This run uses the IHP SG13G2 PDK with a modified .lib file. The gates' delay, capacitance and power values were changed, so the results differ from those of the original IHP SG13G2. The other PDK files (.lef, .gds, wire RC) are unchanged.

## src/rtl/imem_pkg.sv

```systemverilog
// Shared types and helpers for the instruction fetch memory.
package imem_pkg;

  // Halt instruction used to clear memory and to answer bad fetches.
  localparam logic [15:0] FILL_DEFAULT = 16'hEFFF;

  typedef enum logic {
    INIT,
    RUN
  } state_e;

  // Result of splitting a byte address into a word index and an alignment flag.
  typedef struct packed {
    logic [31:0] idx;
    logic        misaligned;
  } addr_dec_t;

  // Word index is the byte address shifted by log2(bytes per word); any set
  // bit below that shift means the address does not start a word.
  function automatic addr_dec_t decodeAddr(input logic [31:0] addr, input int unsigned shift);
    addr_dec_t dec;
    dec.idx        = addr >> shift;
    dec.misaligned = (addr & ((32'd1 << shift) - 32'd1)) != 32'd0;
    return dec;
  endfunction

endpackage

```

## src/rtl/instr_fetch_mem_if.sv

```systemverilog
// Fetch, result and program-load signals between a core and the fetch memory.
interface instr_fetch_mem_if #(
  parameter int IW = 16,
  parameter int AW = 16
);
  logic          fetch_req;
  logic [AW-1:0] fetch_addr;
  logic          fetch_ready;
  logic          stall;
  logic          flush;
  logic          inst_valid;
  logic [IW-1:0] inst;
  logic [AW-1:0] inst_addr;
  logic          fetch_err;
  logic          prog_we;
  logic [AW-1:0] prog_addr;
  logic [IW-1:0] prog_data;
  logic          init_done;

  modport master (
    output fetch_req, fetch_addr, stall, flush, prog_we, prog_addr, prog_data,
    input  fetch_ready, inst_valid, inst, inst_addr, fetch_err, init_done
  );

  modport slave (
    input  fetch_req, fetch_addr, stall, flush, prog_we, prog_addr, prog_data,
    output fetch_ready, inst_valid, inst, inst_addr, fetch_err, init_done
  );
endinterface

```

## src/rtl/im_rdpipe.sv

```systemverilog
// LAT-stage delay line carrying fetch results, frozen by stall and emptied by flush.
module im_rdpipe #(
  parameter int IW  = 16,
  parameter int AW  = 16,
  parameter int LAT = 1
) (
  input  logic          clk,
  input  logic          rst,
  input  logic          stall_i,
  input  logic          flush_i,
  input  logic          valid_i,
  input  logic [IW-1:0] data_i,
  input  logic [AW-1:0] addr_i,
  input  logic          err_i,
  output logic          valid_o,
  output logic [IW-1:0] data_o,
  output logic [AW-1:0] addr_o,
  output logic          err_o
);

  logic          valid_q [LAT];
  logic [IW-1:0] data_q  [LAT];
  logic [AW-1:0] addr_q  [LAT];
  logic          err_q   [LAT];

  // Shift one stage per unstalled cycle; flush drops every in-flight valid
  // but still takes the request accepted alongside it (a redirect target).
  always_ff @(posedge clk or negedge rst) begin
    if (!rst) begin
      for (int k = 0; k < LAT; k++) begin
        valid_q[k] <= 1'b0;
        data_q[k]  <= '0;
        addr_q[k]  <= '0;
        err_q[k]   <= 1'b0;
      end
    end else begin
      if (flush_i) begin
        for (int k = 0; k < LAT; k++) begin
          valid_q[k] <= 1'b0;
        end
        valid_q[0] <= valid_i;
      end else if (!stall_i) begin
        valid_q[0] <= valid_i;
        for (int k = 1; k < LAT; k++) begin
          valid_q[k] <= valid_q[k-1];
        end
      end
      if (!stall_i) begin
        data_q[0] <= data_i;
        addr_q[0] <= addr_i;
        err_q[0]  <= err_i;
        for (int k = 1; k < LAT; k++) begin
          data_q[k] <= data_q[k-1];
          addr_q[k] <= addr_q[k-1];
          err_q[k]  <= err_q[k-1];
        end
      end
    end
  end

  assign valid_o = valid_q[LAT-1];
  assign data_o  = data_q[LAT-1];
  assign addr_o  = addr_q[LAT-1];
  assign err_o   = err_q[LAT-1];

endmodule

```

## src/rtl/instr_fetch_mem.sv

```systemverilog
// Instruction memory with self-clearing init, program-load port and pipelined fetch.
module instr_fetch_mem
  import imem_pkg::*;
#(
  parameter int            IW    = 16,
  parameter int            AW    = 16,
  parameter int            DEPTH = 128,
  parameter int            LAT   = 1,
  parameter logic [IW-1:0] FILL  = IW'(FILL_DEFAULT)
) (
  input logic              clk,
  input logic              rst,
  instr_fetch_mem_if.slave bus
);

  localparam int unsigned SH = $clog2(IW / 8);
  localparam int          CW = (DEPTH > 1) ? $clog2(DEPTH) : 1;

  state_e        state_q;
  logic [CW-1:0] cnt_q;
  logic          initDone_q;

  logic [IW-1:0] mem [DEPTH];

  addr_dec_t     fDec;
  addr_dec_t     pDec;
  logic          fErr;
  logic          pOk;
  logic [CW-1:0] fIdx;
  logic [CW-1:0] pIdx;
  logic [IW-1:0] rdData;
  logic          accept;

  assign fDec = decodeAddr(32'(bus.fetch_addr), SH);
  assign pDec = decodeAddr(32'(bus.prog_addr), SH);
  assign fErr = fDec.misaligned || (fDec.idx >= 32'(DEPTH));
  assign pOk  = !pDec.misaligned && (pDec.idx < 32'(DEPTH));
  assign fIdx = fDec.idx[CW-1:0];
  assign pIdx = pDec.idx[CW-1:0];

  // Memory is read combinationally in the accept cycle, so a same-cycle
  // program write to the same word only lands after this read.
  assign rdData = fErr ? FILL : mem[fIdx];

  assign bus.fetch_ready = (state_q == RUN) && !bus.stall;
  assign bus.init_done   = initDone_q;
  assign accept          = bus.fetch_req && bus.fetch_ready;

  // Init sequencer: walk every word once after reset, then run forever.
  always_ff @(posedge clk or negedge rst) begin
    if (!rst) begin
      state_q    <= INIT;
      cnt_q      <= '0;
      initDone_q <= 1'b0;
    end else if (state_q == INIT) begin
      cnt_q <= cnt_q + 1'b1;
      if (cnt_q == CW'(DEPTH - 1)) begin
        state_q    <= RUN;
        initDone_q <= 1'b1;
      end
    end
  end

  // Storage writes: the clear pattern during init, program loads afterwards
  // (independent of stall); bad program addresses are dropped.
  always_ff @(posedge clk) begin
    if (state_q == INIT) begin
      mem[cnt_q] <= FILL;
    end else if (bus.prog_we && pOk) begin
      mem[pIdx] <= bus.prog_data;
    end
  end

  im_rdpipe #(
    .IW  (IW),
    .AW  (AW),
    .LAT (LAT)
  ) u_rdpipe (
    .clk     (clk),
    .rst     (rst),
    .stall_i (bus.stall),
    .flush_i (bus.flush),
    .valid_i (accept),
    .data_i  (rdData),
    .addr_i  (bus.fetch_addr),
    .err_i   (fErr),
    .valid_o (bus.inst_valid),
    .data_o  (bus.inst),
    .addr_o  (bus.inst_addr),
    .err_o   (bus.fetch_err)
  );

endmodule

```

## src/flat_wrapper.sv

```systemverilog
// flat-port wrapper written by rule: the top's interface ports become plain ports
module instr_fetch_mem_flat import imem_pkg::*;
#(
  parameter int            IW    = 16,
  parameter int            AW    = 16,
  parameter int            DEPTH = 128,
  parameter int            LAT   = 1,
  parameter logic [IW-1:0] FILL  = IW'(FILL_DEFAULT)
)
  (clk, rst, bus_fetch_req, bus_fetch_addr, bus_stall, bus_flush, bus_prog_we, bus_prog_addr, bus_prog_data, bus_fetch_ready, bus_inst_valid, bus_inst, bus_inst_addr, bus_fetch_err, bus_init_done);
  instr_fetch_mem_if #(.IW(IW), .AW(AW)) bus_i ();
  input logic clk;
  input logic rst;
  input wire logic [$bits(bus_i.fetch_req)-1:0] bus_fetch_req;
  input wire logic [$bits(bus_i.fetch_addr)-1:0] bus_fetch_addr;
  input wire logic [$bits(bus_i.stall)-1:0] bus_stall;
  input wire logic [$bits(bus_i.flush)-1:0] bus_flush;
  input wire logic [$bits(bus_i.prog_we)-1:0] bus_prog_we;
  input wire logic [$bits(bus_i.prog_addr)-1:0] bus_prog_addr;
  input wire logic [$bits(bus_i.prog_data)-1:0] bus_prog_data;
  output wire logic [$bits(bus_i.fetch_ready)-1:0] bus_fetch_ready;
  output wire logic [$bits(bus_i.inst_valid)-1:0] bus_inst_valid;
  output wire logic [$bits(bus_i.inst)-1:0] bus_inst;
  output wire logic [$bits(bus_i.inst_addr)-1:0] bus_inst_addr;
  output wire logic [$bits(bus_i.fetch_err)-1:0] bus_fetch_err;
  output wire logic [$bits(bus_i.init_done)-1:0] bus_init_done;
  assign bus_i.fetch_req = bus_fetch_req;
  assign bus_i.fetch_addr = bus_fetch_addr;
  assign bus_i.stall = bus_stall;
  assign bus_i.flush = bus_flush;
  assign bus_i.prog_we = bus_prog_we;
  assign bus_i.prog_addr = bus_prog_addr;
  assign bus_i.prog_data = bus_prog_data;
  assign bus_fetch_ready = bus_i.fetch_ready;
  assign bus_inst_valid = bus_i.inst_valid;
  assign bus_inst = bus_i.inst;
  assign bus_inst_addr = bus_i.inst_addr;
  assign bus_fetch_err = bus_i.fetch_err;
  assign bus_init_done = bus_i.init_done;
  instr_fetch_mem #(.IW(IW), .AW(AW), .DEPTH(DEPTH), .LAT(LAT), .FILL(FILL)) u_core (.clk(clk), .rst(rst), .bus(bus_i));
endmodule
```

## config.mk

```make
export PLATFORM = ihp-sg13g2
export DESIGN_NAME = instr_fetch_mem_flat
export DESIGN_NICKNAME = d
export VERILOG_FILES = /design/src/rtl/imem_pkg.sv /design/src/rtl/instr_fetch_mem_if.sv /design/src/rtl/im_rdpipe.sv /design/src/rtl/instr_fetch_mem.sv /design/src/flat_wrapper.sv
export SDC_FILE = /design/constraint.sdc
export NUM_CORES = 2
export LEC_CHECK = 0
export BUFFER_PORTS_ARGS = -buffer_cell sg13g2_buf_2
export CAP_MARGIN = 5
export CORE_ASPECT_RATIO = 1.4
export CORE_UTILIZATION = 40
export DETAILED_ROUTE_END_ITERATION = 7
export LIB_FILES = /design/modified/sg13g2_stdcell_typ_1p20V_25C.lib
export PLACE_DENSITY = 0.52
export SLEW_MARGIN = 20
export SYNTH_ARGS = -nofsm -noshare
export SYNTH_HDL_FRONTEND = slang
export SYNTH_SLANG_ARGS = --single-unit
export TNS_END_PERCENT = 30
```

## constraint.sdc

```tcl
create_clock -name clk -period 2.7 [get_ports clk]
set_input_delay 0.54 -clock clk [delete_from_list [all_inputs] [get_ports clk]]
set_output_delay 0.54 -clock clk [all_outputs]
set_load 0.005 [all_outputs]
```

## ihp-sg13g2_excerpts/config.mk

```make
# Some lines of ihp-sg13g2/config.mk
# A value set with ?= is a default, which the design's own settings replace.
export DONT_USE_CELLS += \
sg13g2_lgcp_1 \
sg13g2_sighold \
sg13g2_slgcp_1 \
sg13g2_dfrbp_2
export MIN_ROUTING_LAYER    ?= Metal2
export MAX_ROUTING_LAYER    ?= Metal5
```

## ihp-sg13g2_excerpts/tech.lef

```lef
# Some lines of ihp-sg13g2/lef/sg13g2_tech.lef
LAYER Metal2
  TYPE ROUTING ;
  DIRECTION VERTICAL ;
  PITCH 0.48 ;
  WIDTH 0.20 ;
END Metal2
LAYER Metal3
  TYPE ROUTING ;
  DIRECTION HORIZONTAL ;
  PITCH 0.42 ;
  WIDTH 0.20 ;
END Metal3
LAYER Metal4
  TYPE ROUTING ;
  DIRECTION VERTICAL ;
  PITCH 0.48 ;
  WIDTH 0.20 ;
END Metal4
LAYER Metal5
  TYPE ROUTING ;
  DIRECTION HORIZONTAL ;
  PITCH 0.42 ;
  WIDTH 0.20 ;
END Metal5
# Some lines of ihp-sg13g2/lef/sg13g2_stdcell.lef
SITE CoreSite
  CLASS CORE ;
  SIZE 0.48 BY 3.78 ;
END CoreSite
```

## ihp-sg13g2_excerpts/setRC.tcl

```tcl
# Some lines of ihp-sg13g2/setRC.tcl
# kohm/um and pF/um, for estimates until the routed wires are extracted.
set_layer_rc -layer Metal2 -resistance 2.53519E-03 -capacitance 1.69121E-04
set_layer_rc -layer Metal3 -resistance 1.54329E-03 -capacitance 1.82832E-04
set_layer_rc -layer Metal4 -resistance 6.31424E-04 -capacitance 1.66454E-04
set_layer_rc -layer Metal5 -resistance 6.84051E-04 -capacitance 8.57431E-05
set_wire_rc -signal -resistance 2.07259E-03 -capacitance 1.73072E-04
set_wire_rc -clock -resistance 2.48603E-03 -capacitance 1.44812E-04
```

## ihp-sg13g2_excerpts/modified/cells.lib

```liberty
/* Modified .lib (not the original IHP SG13G2 values) */
/* Excerpt of the modified library that the flow read. It holds, for a selection of cell families,
   the type with the most total area after synthesis. Some cells of the worst setup path after
   layout are included. Delay tables are given for some arcs of that path, cut to the rows and
   columns near its slews and loads. Where several tables fit an arc's edges, the slowest sets its
   delay; tables that set no delay on this path are left out. Further tables are examples, with
   their first few index points only. Other cells, attributes and tables are omitted. */
/* /design/modified/sg13g2_stdcell_typ_1p20V_25C.lib (modified) */
library (sg13g2_stdcell_typ_1p20V_25C) {
  delay_model : table_lookup;
  capacitive_load_unit (1,pf);
  leakage_power_unit : "1pW";
  time_unit : "1ns";
  voltage_unit : "1V";
  input_threshold_pct_fall : 50;
  input_threshold_pct_rise : 50;
  nom_voltage : 1.2;
  output_threshold_pct_fall : 50;
  output_threshold_pct_rise : 50;
  slew_lower_threshold_pct_fall : 20;
  slew_lower_threshold_pct_rise : 20;
  slew_upper_threshold_pct_fall : 80;
  slew_upper_threshold_pct_rise : 80;
  power_lut_template (POWER_7x7ds1) {
    variable_1 : input_transition_time;
    variable_2 : total_output_net_capacitance;
  }
  lu_table_template (TIMING_DELAY_7x7ds1) {
    variable_1 : input_net_transition;
    variable_2 : total_output_net_capacitance;
  }
  power_lut_template (passive_POWER_7x1ds1) {
    variable_1 : input_transition_time;
  }
  cell (sg13g2_a21oi_1) {
    area : 9.072;
    cell_leakage_power : 244.981;
    pin (Y) {
      direction : "output";
      function : "!((A1*A2)+B1)";
    }
    pin (A1) {
      direction : "input";
      capacitance : 0.00364684;
      rise_capacitance : 0.00361296;
      fall_capacitance : 0.00368072;
    }
    pin (A2) {
      direction : "input";
      capacitance : 0.00368988;
      rise_capacitance : 0.00374594;
      fall_capacitance : 0.00363382;
    }
    pin (B1) {
      direction : "input";
      capacitance : 0.00348273;
      rise_capacitance : 0.00356805;
      fall_capacitance : 0.00339743;
    }
  }
  cell (sg13g2_a22oi_1) {
    area : 10.8486;
    pin (Y) {
      direction : "output";
      function : "!((A1*A2)+(B1*B2))";
      timing () {
        related_pin : "B1";
        timing_sense : negative_unate;
        timing_type : combinational;
        when : "(A1 * !A2)";
        cell_rise (TIMING_DELAY_7x7ds1) {
          index_1 ("0.0186, 0.0966, 0.174");
          index_2 ("0.001, 0.0234");
          values ( \
            "0.0484604, 0.160892", \
            "0.0744546, 0.191443", \
            "0.092185, 0.220689" \
          );
        }
      }
    }
    pin (A1) {
      direction : "input";
      capacitance : 0.00375537;
      rise_capacitance : 0.00372749;
      fall_capacitance : 0.00378325;
    }
    pin (A2) {
      direction : "input";
      capacitance : 0.00374578;
      rise_capacitance : 0.00380794;
      fall_capacitance : 0.00368364;
    }
    pin (B1) {
      direction : "input";
      capacitance : 0.00367582;
      rise_capacitance : 0.00384181;
      fall_capacitance : 0.00350985;
    }
    pin (B2) {
      direction : "input";
      capacitance : 0.00364862;
      rise_capacitance : 0.00372534;
      fall_capacitance : 0.00357192;
    }
  }
  cell (sg13g2_and2_1) {
    area : 9.072;
    cell_leakage_power : 221.552;
    pin (X) {
      direction : "output";
      function : "(A*B)";
      timing () {
        related_pin : "A";
        timing_sense : positive_unate;
        timing_type : combinational;
        cell_rise (TIMING_DELAY_7x7ds1) {
          index_1 ("0.0186, 0.0966");
          index_2 ("0.001, 0.0234");
          values ( \
            "0.0437563, 0.0891541", \
            "0.0650016, 0.111042" \
          );
        }
      }
    }
    pin (A) {
      direction : "input";
      capacitance : 0.00302565;
      rise_capacitance : 0.0030278;
      fall_capacitance : 0.00302348;
    }
    pin (B) {
      direction : "input";
      capacitance : 0.00301798;
      rise_capacitance : 0.0030815;
      fall_capacitance : 0.00295446;
    }
  }
  cell (sg13g2_buf_1) {
    area : 7.2576;
    pin (X) {
      direction : "output";
      function : "A";
      timing () {
        related_pin : "A";
        timing_sense : positive_unate;
        timing_type : combinational;
        cell_rise (TIMING_DELAY_7x7ds1) {
          index_1 ("0.0186, 0.0966, 0.174, 0.3294, 0.6408, 1.263");
          index_2 ("0.001, 0.0234, 0.039, 0.0648");
          values ( \
            "0.0437368, 0.101477, 0.139824, 0.203121", \
            "0.0730174, 0.131321, 0.16973, 0.232927", \
            "0.0913334, 0.150286, 0.188622, 0.251926", \
            "0.116959, 0.17838, 0.216644, 0.279661", \
            "0.151409, 0.219127, 0.257063, 0.320001", \
            "0.19779, 0.277351, 0.315219, 0.377654" \
          );
        }
      }
    }
    pin (A) {
      direction : "input";
      capacitance : 0.00239919;
      rise_capacitance : 0.00243029;
      fall_capacitance : 0.00236809;
    }
  }
  cell (sg13g2_buf_16) {
    area : 45.36;
    cell_leakage_power : 1579.34;
    pin (X) {
      direction : "output";
      function : "A";
    }
    pin (A) {
      direction : "input";
      capacitance : 0.0180729;
      rise_capacitance : 0.0183759;
      fall_capacitance : 0.0177698;
    }
  }
  cell (sg13g2_buf_4) {
    area : 14.5152;
    pin (X) {
      direction : "output";
      function : "A";
      timing () {
        related_pin : "A";
        timing_sense : positive_unate;
        timing_type : combinational;
        cell_rise (TIMING_DELAY_7x7ds1) {
          index_1 ("0.0186, 0.0966");
          index_2 ("0.0936, 0.156");
          values ( \
            "0.128895, 0.167635", \
            "0.166632, 0.205169" \
          );
        }
      }
    }
    pin (A) {
      direction : "input";
      capacitance : 0.00392428;
      rise_capacitance : 0.00409075;
      fall_capacitance : 0.00375782;
    }
  }
  cell (sg13g2_dfrbpq_1) {
    area : 48.9888;
    cell_leakage_power : 602.409;
    pin (Q) {
      direction : "output";
      function : "IQ";
      timing () {
        related_pin : "CLK";
        timing_sense : non_unate;
        timing_type : rising_edge;
        cell_rise (TIMING_DELAY_7x7ds1) {
          index_1 ("0.0186, 0.0966");
          index_2 ("0.001, 0.0234");
          values ( \
            "0.165691, 0.234849", \
            "0.205516, 0.275284" \
          );
        }
      }
    }
    pin (CLK) {
      direction : "input";
      capacitance : 0.00310204;
      rise_capacitance : 0.00332567;
      fall_capacitance : 0.00284114;
      internal_power () {
        rise_power (passive_POWER_7x1ds1) {
          index_1 ("0.0186, 0.0966, 0.174");
          values ( \
            "0.00806416, 0.00778216, 0.00780144" \
          );
        }
      }
    }
    pin (D) {
      direction : "input";
      capacitance : 0.00158997;
      rise_capacitance : 0.00157867;
      fall_capacitance : 0.00160129;
    }
    pin (RESET_B) {
      direction : "input";
      capacitance : 0.00569706;
      rise_capacitance : 0.00570818;
      fall_capacitance : 0.00568779;
    }
    ff (IQ,IQN) {
      clear : "RESET_B'";
      clocked_on : "CLK";
      next_state : "D";
    }
  }
  cell (sg13g2_inv_1) {
    area : 5.4432;
    cell_leakage_power : 111.516;
    pin (Y) {
      direction : "output";
      function : "!(A)";
      timing () {
        related_pin : "A";
        timing_sense : negative_unate;
        timing_type : combinational;
        cell_rise (TIMING_DELAY_7x7ds1) {
          index_1 ("0.0186, 0.0966, 0.174");
          index_2 ("0.001, 0.0234, 0.039");
          values ( \
            "0.0166574, 0.0687665, 0.103791", \
            "0.0322651, 0.103177, 0.139597", \
            "0.040062, 0.130434, 0.171102" \
          );
        }
      }
    }
    pin (A) {
      direction : "input";
      capacitance : 0.00312552;
      rise_capacitance : 0.00318193;
      fall_capacitance : 0.00306912;
    }
  }
  cell (sg13g2_mux4_1) {
    area : 38.1024;
    cell_leakage_power : 1139.19;
    pin (X) {
      direction : "output";
      function : "(A0*(!S0*!S1))+(A1*(S0*!S1))+(A2*(!S0*S1))+(A3*(S0*S1))";
      timing () {
        related_pin : "S0";
        timing_sense : negative_unate;
        timing_type : combinational;
        when : "(A2 * !A3 * S1)";
        cell_fall (TIMING_DELAY_7x7ds1) {
          index_1 ("0.0966, 0.174, 0.3294");
          index_2 ("0.001, 0.0234");
          values ( \
            "0.152378, 0.2049", \
            "0.168795, 0.22126", \
            "0.192951, 0.245292" \
          );
        }
      }
      internal_power () {
        related_pin : "S1";
        rise_power (POWER_7x7ds1) {
          index_1 ("0.0186, 0.0966, 0.174");
          index_2 ("0.001, 0.0234");
          values ( \
            "0.00416442, 0.00433198", \
            "0.00432873, 0.00453167", \
            "0.00448102, 0.00463452" \
          );
        }
      }
    }
    pin (A0) {
      direction : "input";
      capacitance : 0.00306064;
      rise_capacitance : 0.00310847;
      fall_capacitance : 0.00301281;
    }
    pin (A1) {
      direction : "input";
      capacitance : 0.00303571;
      rise_capacitance : 0.00308061;
      fall_capacitance : 0.00299083;
    }
    pin (A2) {
      direction : "input";
      capacitance : 0.00305916;
      rise_capacitance : 0.00310508;
      fall_capacitance : 0.00301323;
    }
    pin (A3) {
      direction : "input";
      capacitance : 0.00312709;
      rise_capacitance : 0.00317173;
      fall_capacitance : 0.00308244;
    }
    pin (S0) {
      direction : "input";
      capacitance : 0.00907366;
      rise_capacitance : 0.0108137;
      fall_capacitance : 0.00733359;
    }
    pin (S1) {
      direction : "input";
      capacitance : 0.00551985;
      rise_capacitance : 0.00558063;
      fall_capacitance : 0.00545908;
    }
  }
  cell (sg13g2_nand2_1) {
    area : 7.2576;
    cell_leakage_power : 139.742;
    pin (Y) {
      direction : "output";
      function : "!(A*B)";
      timing () {
        related_pin : "A";
        timing_sense : negative_unate;
        timing_type : combinational;
        cell_rise (TIMING_DELAY_7x7ds1) {
          index_1 ("0.0186, 0.0966");
          index_2 ("0.001, 0.0234");
          values ( \
            "0.0161298, 0.0616708", \
            "0.031031, 0.0919542" \
          );
        }
      }
    }
    pin (A) {
      direction : "input";
      capacitance : 0.00300137;
      rise_capacitance : 0.00304475;
      fall_capacitance : 0.00295799;
    }
    pin (B) {
      direction : "input";
      capacitance : 0.00309724;
      rise_capacitance : 0.00321987;
      fall_capacitance : 0.00297461;
    }
  }
  cell (sg13g2_nor2_1) {
    area : 7.2576;
    cell_leakage_power : 167.505;
    pin (Y) {
      direction : "output";
      function : "!(A+B)";
    }
    pin (A) {
      direction : "input";
      capacitance : 0.00316231;
      rise_capacitance : 0.00313267;
      fall_capacitance : 0.00319195;
    }
    pin (B) {
      direction : "input";
      capacitance : 0.00303582;
      rise_capacitance : 0.00311248;
      fall_capacitance : 0.00295915;
    }
  }
  cell (sg13g2_nor4_1) {
    area : 10.8864;
    pin (Y) {
      direction : "output";
      function : "!(A+B+C+D)";
      timing () {
        related_pin : "B";
        timing_sense : negative_unate;
        timing_type : combinational;
        cell_rise (TIMING_DELAY_7x7ds1) {
          index_1 ("0.174, 0.3294, 0.6408");
          index_2 ("0.0234, 0.039, 0.0648");
          values ( \
            "0.463371, 0.664177, 0.995133", \
            "0.507076, 0.708839, 1.04012", \
            "0.585042, 0.796131, 1.13192" \
          );
        }
      }
    }
    pin (A) {
      direction : "input";
      capacitance : 0.00310622;
      rise_capacitance : 0.0030705;
      fall_capacitance : 0.00314193;
    }
    pin (B) {
      direction : "input";
      capacitance : 0.00312312;
      rise_capacitance : 0.00311362;
      fall_capacitance : 0.0031326;
    }
    pin (C) {
      direction : "input";
      capacitance : 0.00309122;
      rise_capacitance : 0.00310562;
      fall_capacitance : 0.00307682;
    }
    pin (D) {
      direction : "input";
      capacitance : 0.00294589;
      rise_capacitance : 0.00304144;
      fall_capacitance : 0.00285036;
    }
  }
  cell (sg13g2_o21ai_1) {
    area : 9.072;
    cell_leakage_power : 222.886;
    pin (Y) {
      direction : "output";
      function : "!((A1+A2)*B1)";
      timing () {
        related_pin : "A1";
        timing_sense : negative_unate;
        timing_type : combinational;
        cell_rise (TIMING_DELAY_7x7ds1) {
          index_1 ("0.0186, 0.0966, 0.174");
          index_2 ("0.001, 0.0234");
          values ( \
            "0.062831, 0.210209", \
            "0.0896274, 0.24067", \
            "0.107051, 0.266739" \
          );
        }
      }
      internal_power () {
        related_pin : "B1";
        rise_power (POWER_7x7ds1) {
          index_1 ("0.0186, 0.0966, 0.174");
          index_2 ("0.001, 0.0234");
          values ( \
            "0.00157079, 0.00204713", \
            "0.00142854, 0.00182821", \
            "0.00156606, 0.00169404" \
          );
        }
      }
    }
    pin (A1) {
      direction : "input";
      capacitance : 0.0028321;
      rise_capacitance : 0.00290991;
      fall_capacitance : 0.00275429;
    }
    pin (A2) {
      direction : "input";
      capacitance : 0.0028061;
      rise_capacitance : 0.00296313;
      fall_capacitance : 0.00264907;
    }
    pin (B1) {
      direction : "input";
      capacitance : 0.00269609;
      rise_capacitance : 0.00277168;
      fall_capacitance : 0.0026205;
    }
  }
  cell (sg13g2_or2_1) {
    area : 9.072;
    cell_leakage_power : 165.449;
    pin (X) {
      direction : "output";
      function : "(A+B)";
      timing () {
        related_pin : "A";
        timing_sense : positive_unate;
        timing_type : combinational;
        cell_rise (TIMING_DELAY_7x7ds1) {
          index_1 ("0.0186, 0.0966, 0.174");
          index_2 ("0.001, 0.0234");
          values ( \
            "0.0563667, 0.122341", \
            "0.0935304, 0.160028", \
            "0.117497, 0.184864" \
          );
        }
      }
    }
    pin (A) {
      direction : "input";
      capacitance : 0.00251812;
      rise_capacitance : 0.00250849;
      fall_capacitance : 0.00252775;
    }
    pin (B) {
      direction : "input";
      capacitance : 0.00234306;
      rise_capacitance : 0.00239594;
      fall_capacitance : 0.00229018;
    }
  }
  cell (sg13g2_tiehi) {
    area : 7.2576;
    cell_leakage_power : 72.002;
    pin (L_HI) {
      direction : "output";
      function : "1";
    }
  }
  cell (sg13g2_xnor2_1) {
    area : 14.5152;
    cell_leakage_power : 325.261;
    pin (Y) {
      direction : "output";
      function : "!(A^B)";
      timing () {
        related_pin : "A";
        timing_sense : non_unate;
        timing_type : combinational;
        cell_rise (TIMING_DELAY_7x7ds1) {
          index_1 ("0.0186, 0.0966, 0.174");
          index_2 ("0.001, 0.0234, 0.039");
          values ( \
            "0.0527642, 0.180823, 0.268057", \
            "0.0794797, 0.212026, 0.299613", \
            "0.0960758, 0.238976, 0.32732" \
          );
        }
      }
    }
    pin (A) {
      direction : "input";
      capacitance : 0.00500339;
      rise_capacitance : 0.00503293;
      fall_capacitance : 0.00497385;
    }
    pin (B) {
      direction : "input";
      capacitance : 0.0045286;
      rise_capacitance : 0.00454755;
      fall_capacitance : 0.00450964;
    }
  }
}
```

# results with the modified .lib
## After elaboration in Yosys (flattened, before gate mapping)

Memory sizes are Yosys's and may differ from the RTL's.
Index checks and enable logic that the tools add are counted.

| storage, ports and cells | value |
|---|---|
| register bits after elaboration | 43 |
| RAM bits | 2048 |
| output and inout port bits | 36 |
| memories kept | 1 |
| word-level logic and storage cells | 35 |
| bits of input ports | 54 |

| cells by class | value |
|---|---|
| equality and inequality tests | 2 |
| $lt $le $gt $ge | 2 |
| add/subtract/negate cells | 1 |
| bitwise operators | 1 |
| reduce and logical (&&, ||, !) cells | 9 |
| multiplexer cells | 12 |

Memory list:

| name | depth | width | read ports | clocked after memory_dff | wr ports | line | RTL |
|---|---|---|---|---|---|---|---|
| u_core.mem | 128 | 16 | 1 | 0 | 1 | instr_fetch_mem.sv:23 | `logic [IW-1:0] mem [DEPTH];` |

Operators with widths:

| kind | number |
|---|---|
| 16-bit two-way mux | 2 |
| 16-bit OR reduction | 1 |
| 15-bit by 8-bit greater-or-equal comparator with 1-bit output, second input constant | 1 |
| 15-bit by 8-bit less-than comparator with 1-bit output, second input constant | 1 |
| 1-bit two-way mux | 9 |
| 7-bit by 1-bit adder with 7-bit output, second input constant | 1 |
| 7-bit equality test, second input constant | 1 |
| 7-bit two-way mux | 1 |
| 1-bit logical AND | 4 |
| 1-bit zero test | 2 |
| 2-bit by 1-bit inequality test with 1-bit output, second input constant | 1 |
| 2-bit AND reduction | 1 |
| 1-bit logical OR | 1 |
| 1-bit inverter | 1 |

## Depth between registers and ports, before layout

| logic depth | value |
|---|---|
| word-level depth | 8 |
| gate-level depth with buffers | 14 |
| gate-level depth less buffers | 7 |

## Cells and area by module

From an unflattened synthesis, not the netlist that was laid out.

| unflattened totals | value |
|---|---|
| cell total of the unflattened synthesis | 8688 |
| area, all modules | 179543.5 um^2 |

By module, submodules not included:

| module | area an instance (um^2) | sequential area each (um^2) | instances | cells an instance |
|---|---|---|---|---|
| instr_fetch_mem | 177065.0 | 100770.0 | 1 | 8615 |
| im_rdpipe | 2478.5 | 1665.6 | 1 | 73 |

## Worst setup path before layout

OpenSTA, ideal clock, no wires.

| timing path | value |
|---|---|
| path kind | input-to-reg |
| start point | input bus_prog_addr[14] |
| end point | memory u_core.mem[99][1] |
| stages | 12 |
| library setup time | 126 ps |
| setup slack | 980 ps |
| buffers on the path | 5 |
| data arrival time | 1594 ps |
| data required time | 2574 ps |
| cell sequence | nor4_2 > and4_1 > buf_8 > buf_16 > mux2_2 > nor2_1 > buf_8 > and2_2 > buf_16 > buf_16 > nor2_2 > a21oi_2 |

| on the way | value |
|---|---|
| longest elaborated chain between the ends | 8 |
| elaborated cells on any way between the ends | 10 |
| those cells by class | 1 x order compare; 6 x mux; 3 x reduce/logical |

RTL lines:

| item | line | RTL |
|---|---|---|
| from (decl) | flat_wrapper.sv:19 | `input wire logic [$bits(bus_i.prog_addr)-1:0] bus_prog_addr;` |
| 15-bit by 8-bit less-than comparator with 1-bit output * | instr_fetch_mem.sv:37 | `assign pOk = !pDec.misaligned && (pDec.idx < 32'(DEPTH));` |
| 1-bit logical AND * | instr_fetch_mem.sv:37 |  |
| 1-bit logical AND * | instr_fetch_mem.sv:69 | `end else if (bus.prog_we && pOk) begin` |
| 1-bit two-way mux * | instr_fetch_mem.sv:69 |  |
| 1-bit two-way mux * | instr_fetch_mem.sv:67 | `if (state_q == INIT) begin` |
| 1-bit two-way mux (implied by the code) * | instr_fetch_mem.sv:70 | `mem[pIdx] <= bus.prog_data;` |
| 16-bit OR reduction (no source line) | n/a |  |
| 16-bit two-way mux (no source line), or another cell as far along | n/a |  |
| to (decl) | instr_fetch_mem.sv:23 |  |

Mark *: on every way between the ends. The rest lies on a longest branch, timed or not.

## Final worst setup path

| timing path | value |
|---|---|
| start point | input bus_fetch_addr[3] |
| end point | register u_core.u_rdpipe.data_q, in the netlist u_core.u_rdpipe.data_o[2] |

| on the way | value |
|---|---|
| longest elaborated chain between the ends | 3 |
| elaborated cells on any way between the ends | 4 |
| those cells by class | 1 x order compare; 1 x mux; 1 x reduce/logical; 1 x memory |

RTL lines:

| item | line | RTL |
|---|---|---|
| from (decl) | flat_wrapper.sv:15 | `input wire logic [$bits(bus_i.fetch_addr)-1:0] bus_fetch_addr;` |
| branches (longest 2 deep; another with memory 128 x 16 bit) | n/a |  |
| 16-bit two-way mux * | instr_fetch_mem.sv:43 | `assign rdData = fErr ? FILL : mem[fIdx];` |
| to (signal, indexed assignment) | im_rdpipe.sv:53 | `data_q[k] <= data_q[k-1];` |
| to (decl) | im_rdpipe.sv:22 | `logic [IW-1:0] data_q [LAT];` |

Mark *: on every way between the ends.
A chain may end at the register's enable or synchronous reset.

## The excerpt's cells in the synthesized netlist

Instances and area:

| library cell | number | total area (um^2) |
|---|---|---|
| dfrbpq_1 | 2091 | 102435.6 |
| mux4_1 | 498 | 18975.0 |
| o21ai_1 | 1520 | 13789.4 |
| buf_16 | 264 | 11975.0 |
| nand2_1 | 1461 | 10603.4 |
| a21oi_1 | 459 | 4164.0 |
| nor2_1 | 513 | 3723.1 |
| buf_4 | 149 | 2162.8 |
| a22oi_1 | 134 | 1453.7 |
| buf_1 | 116 | 841.9 |
| inv_1 | 66 | 359.3 |
| and2_1 | 39 | 353.8 |
| nor4_1 | 22 | 239.5 |
| or2_1 | 12 | 108.9 |
| xnor2_1 | 4 | 58.1 |
| tiehi | 1 | 7.3 |
| other types (24) | 1434 | 20076.3 |
| total | 8783 | 191327.0 |

## Slew, load and delay along the final worst setup path

Extracted parasitics: loads include the wires, and delays are computed at the effective capacitance, not at the whole load.

| launch | value |
|---|---|
| path kind | input-to-reg |
| arrival at the input port | 0.5400 ns |

Arcs:

| library cell | pins | edges | input wire delay (ns) | input transition (ns) | fanout | output load (pF) | cell delay (ns) |
|---|---|---|---|---|---|---|---|
| buf_2 | A -> X | rise -> rise | 0.0000 | 0.0001 | 3 | 0.0495 | 0.1049 |
| buf_4 | A -> X | rise -> rise | 0.0028 | 0.0947 | 7 | 0.1064 | 0.1687 |
| buf_2 | A -> X | rise -> rise | 0.0099 | 0.1055 | 7 | 0.0928 | 0.2025 |
| buf_2 | A -> X | rise -> rise | 0.0046 | 0.1708 | 4 | 0.0434 | 0.1608 |
| buf_1 | A -> X | rise -> rise | 0.0011 | 0.0875 | 5 | 0.0579 | 0.2121 |
| mux4_1 | S0 -> X | rise -> fall | 0.0004 | 0.2110 | 1 | 0.0068 | 0.1881 |
| a22oi_1 | B1 -> Y | fall -> rise | 0.0001 | 0.0331 | 1 | 0.0152 | 0.1251 |
| a21oi_1 | A2 -> Y | rise -> fall | 0.0004 | 0.1388 | 1 | 0.0390 | 0.2192 |
| nor4_1 | B -> Y | fall -> rise | 0.0021 | 0.2032 | 1 | 0.0278 | 0.5283 |
| buf_1 | A -> X | rise -> rise | 0.0010 | 0.5517 | 1 | 0.0104 | 0.1691 |
| a221oi_1 | C1 -> Y | rise -> fall | 0.0002 | 0.0561 | 1 | 0.0021 | 0.0341 |

| at the end point | value |
|---|---|
| data arrival time | 2.6756 ns |
| data required time | 2.9534 ns |
| setup slack | 0.2778 ns |

# results with the modified .lib
==> results.toml <==
[floorplanning]
die_y_um = 853.3
dieArea_um2 = 528700
die-width_um = 619.5
n_tap_cell = 0
ios = 90
core_um2 = 477000
rows = 216
initial_core_util_pct = 40.12

[sta]
clock_skew_ns = 0.02462
drv_fanout = 0
hold_ws_ns = 0.2747
setup_viol = 0
worst_slew_pin_slew_ns = 0.7134
hold_viol = 0
finalCriticalPeriod_ns = 2.422
slew_headroom_pct = 71.55
timing.final.crit_share_pct = 89.71
setup_tns_ns = 0
drv_slew = 0
rsz0062_at_grt = "false"
fmax_mhz = 412.9
fin_ws_ns = 0.2778

[final_layout]
final_util_pct = 44.90
area_growth_pct = 11.94
layout.nets = 11809
layout-drive-gt1-share_pct = 13.14
nFillCells = 27455

[synth]
ys_seq_elements = 2091
ys_seq_area_share_pct = 53.54
synth_comb_area_leader = "buffers and inverters"
synth_xor_area_share_pct = 0.05311
ys_types = 40
synth-simple-area-share_pct = 11.04
synth_mux_area_share_pct = 10.64
synthCells = 8783
yosys_warnings = 1
synth-compound-area-share_pct = 12.22
syn_area_um2 = 191300
syn_area_per_cell_um2 = 21.78

[worst_hold_path]
min_to = "u_core.bus.init_done"
hp-start = "u_core.bus.init_done"
hold_class = "register to register"
holdPathStages = 1

[routing]
antenna_left = 0
wl_um = 482500
dr.pass1.iters = 5
vias_per_cell = 6.322
first_iter_violations = 5557
vias = 74584
wl_per_cell_um = 40.89
drc = 0

[global_route]
grt_pass1_wl_um = 663800
grt_max_degree = 9
grt_pass1_vias = 73047
grt_util_all_layers_pct = 11.38
grt_remaining_overflow = 0
grt_antenna_before_repair = 19

[power_and_ir_drop]
p_leak_nw = 22630
ir_worst_vdd_mv = 11.06
total_power_mw = 53.79
powerDensity_nw_per_um2 = 251.2

[clock_network]
cts_max_level = 6
cts_buffer_depth = 4
clock_latency_ns = 0.41
root_buffer = "buf_16"
cts.clk_slew.worst_paths_ns = 0.02
cts-resized-gates = 0
cts_setup_buffers = 0
tritoncts = "built"
cts_num_sinks = 2091
holdBufCountCts = 0
cts_buffers = 335

[worst_setup_path]
arrival_ns = 2.68
critPathKind = "input port to register"
worstPathCellList = "buf_2, buf_4, buf_2, buf_2, buf_1, mux4_1, a22oi_1, a21oi_1, nor4_1, buf_1, a221oi_1"
r2r_cells = 10
max_stage_delay_ns = 0.53
critPathCaptureType = "register"
r2r_slack_ns = 0.30
cp_common_cell = "buf_2"
r2r_end = "u_core.mem[111][10]"
critPathRequiredTime_ns = 2.95
rr_startpoint = "u_core.state_q"
critical_path.max_fanout = 7
cpMaxStageDelayCell = "nor4_1"
startpoint_type = "input port"

[place]
gp_congestion = 0.5389
dp_hpwl_um = 383500
portBuffers = 89
dp_slack_ns = -0.1286

[run]
cap_viol_max_count = 0

[outcome]
status = "complete, no violations"
==> cells in the mapped netlist, drive strengths merged <==
| cell | count | area (µm²) |
|---|---|---|
| tiehi | 1 | 7.258 |
| nand3b | 3 | 38.10 |
| nand2b | 143 | 1319 |
| xor2 | 3 | 43.55 |
| a221oi | 37 | 537.1 |
| dfrbpq | 2091 | 102400 |
| a22oi | 134 | 1454 |
| a21oi | 694 | 7575 |
| xnor2 | 4 | 58.06 |
| nor4 | 24 | 283.0 |
| nor2 | 756 | 6369 |
| o21ai | 1520 | 13790 |
| buf | 1020 | 23560 |
| nand3 | 42 | 381.0 |
| nand4 | 21 | 228.6 |
| and3 | 2 | 25.40 |
| inv | 67 | 366.5 |
| nor3 | 26 | 243.1 |
| mux4 | 498 | 18970 |
| or4 | 3 | 43.55 |
| and2 | 57 | 549.8 |
| nor2b | 19 | 172.4 |
| a21o | 2 | 25.40 |
| and4 | 5 | 72.58 |
| nand2 | 1524 | 11290 |
| or2 | 12 | 108.9 |
| mux2 | 75 | 1381 |
==> state kept, by name (all words and copies together) (netlist names) <==
signal,count
u_core.u_rdpipe.err_o,1
u_core.u_rdpipe.valid_o,1
u_core.u_rdpipe.addr_o,16
u_core.state_q,1
u_core.bus.init_done,1
u_core.u_rdpipe.data_o,16
u_core.cnt_q,7
u_core.mem,2048
==> per-stage QoR <==
stage / cells / instance area [µm²]
floorplan: 10830 / 206200
global placement: 11418 / 197100
detailed placement: 11418 / 197100
CTS: 11797 / 214200
global route: 11797 / 214200
finish: 11798 / 214200
==> routing by layer <==
layer / up-vias / track usage [%] / routed length (µm)
Metal5: - / 0 / 697
Metal3: 2140 / 17.77 / 207700
Metal1: 36577 / - / -
Metal2: 35798 / 28.16 / 250700
Metal4: 69 / 0.5374 / 23380
==> report_power, final <==
| group | total [mW] | internal (mW) | switching [mW] |
|---|---|---|---|
| sequential | 29.5 | 29.4 | 0.00812 |
| clock | 22.5 | 11.6 | 10.9 |
| combinational | 1.85 | 0.568 | 1.28 |
==> worst max path at each step <==
stage | startpoint | cells past startpoint | slack (ns) | end
finish | bus_fetch_addr[3] | 11 | 0.28 | u_core.u_rdpipe.data_o[2]
global route | u_core.state_q | 10 | 0.06 | u_core.mem[111][4]
CTS | u_core.state_q | 10 | 0.22 | u_core.mem[107][1]
detailed placement | bus_prog_addr[14] | 11 | -0.13 | u_core.mem[111][10]
global placement | bus_prog_addr[14] | 11 | -0.10 | u_core.mem[111][5]
floorplan | bus_prog_addr[14] | 12 | 0.98 | u_core.mem[99][1]
==> cell type report <==
class                      instances  area, µm²  area share (%)
timing repair buffer            1608      14420           6.733
inverter                          67      366.5          0.1711
tie                             2048      14860           6.940
clock buffer                     377      17100           7.984
multi-input combinational       5604      64970           30.33
clock inverter                     2      16.33        0.007624
antenna                            1      5.443        0.002541
sequential                      2091     102400           47.83
==> layout by cell type (no fill, tap or decap), types with 243 or more instances in the layout <==
master | Yosys | final
buf_16 | 264 | 377
nand2_1 | 1461 | 1461
tiehi | 1 | 2048
mux4_1 | 498 | 498
dfrbpq_1 | 2091 | 2091
a21oi_1 | 459 | 459
nor2_1 | 513 | 513
buf_1 | 116 | 1014
o21ai_1 | 1520 | 1520
buf_2 | 207 | 415
nor2_2 | 243 | 243
==> kinds of logic after synthesis <==
kind of cell | after synthesis
compound gates | 2387
xor+xnor | 7
buf+inv | 1087
flops | 2091
mux | 573
other cells | 1
simple gates | 2637
==> worst max-delay path: cells and delay by family <==
kind | cells | cell delay, ns
AO/OA/AOI/OAI | 3 | 0.38
buffers and inverters | 6 | 1.01
multiplexers | 1 | 0.19
AND/OR/NAND/NOR | 1 | 0.53
Note: power is estimated with default switching activity, not from simulation.
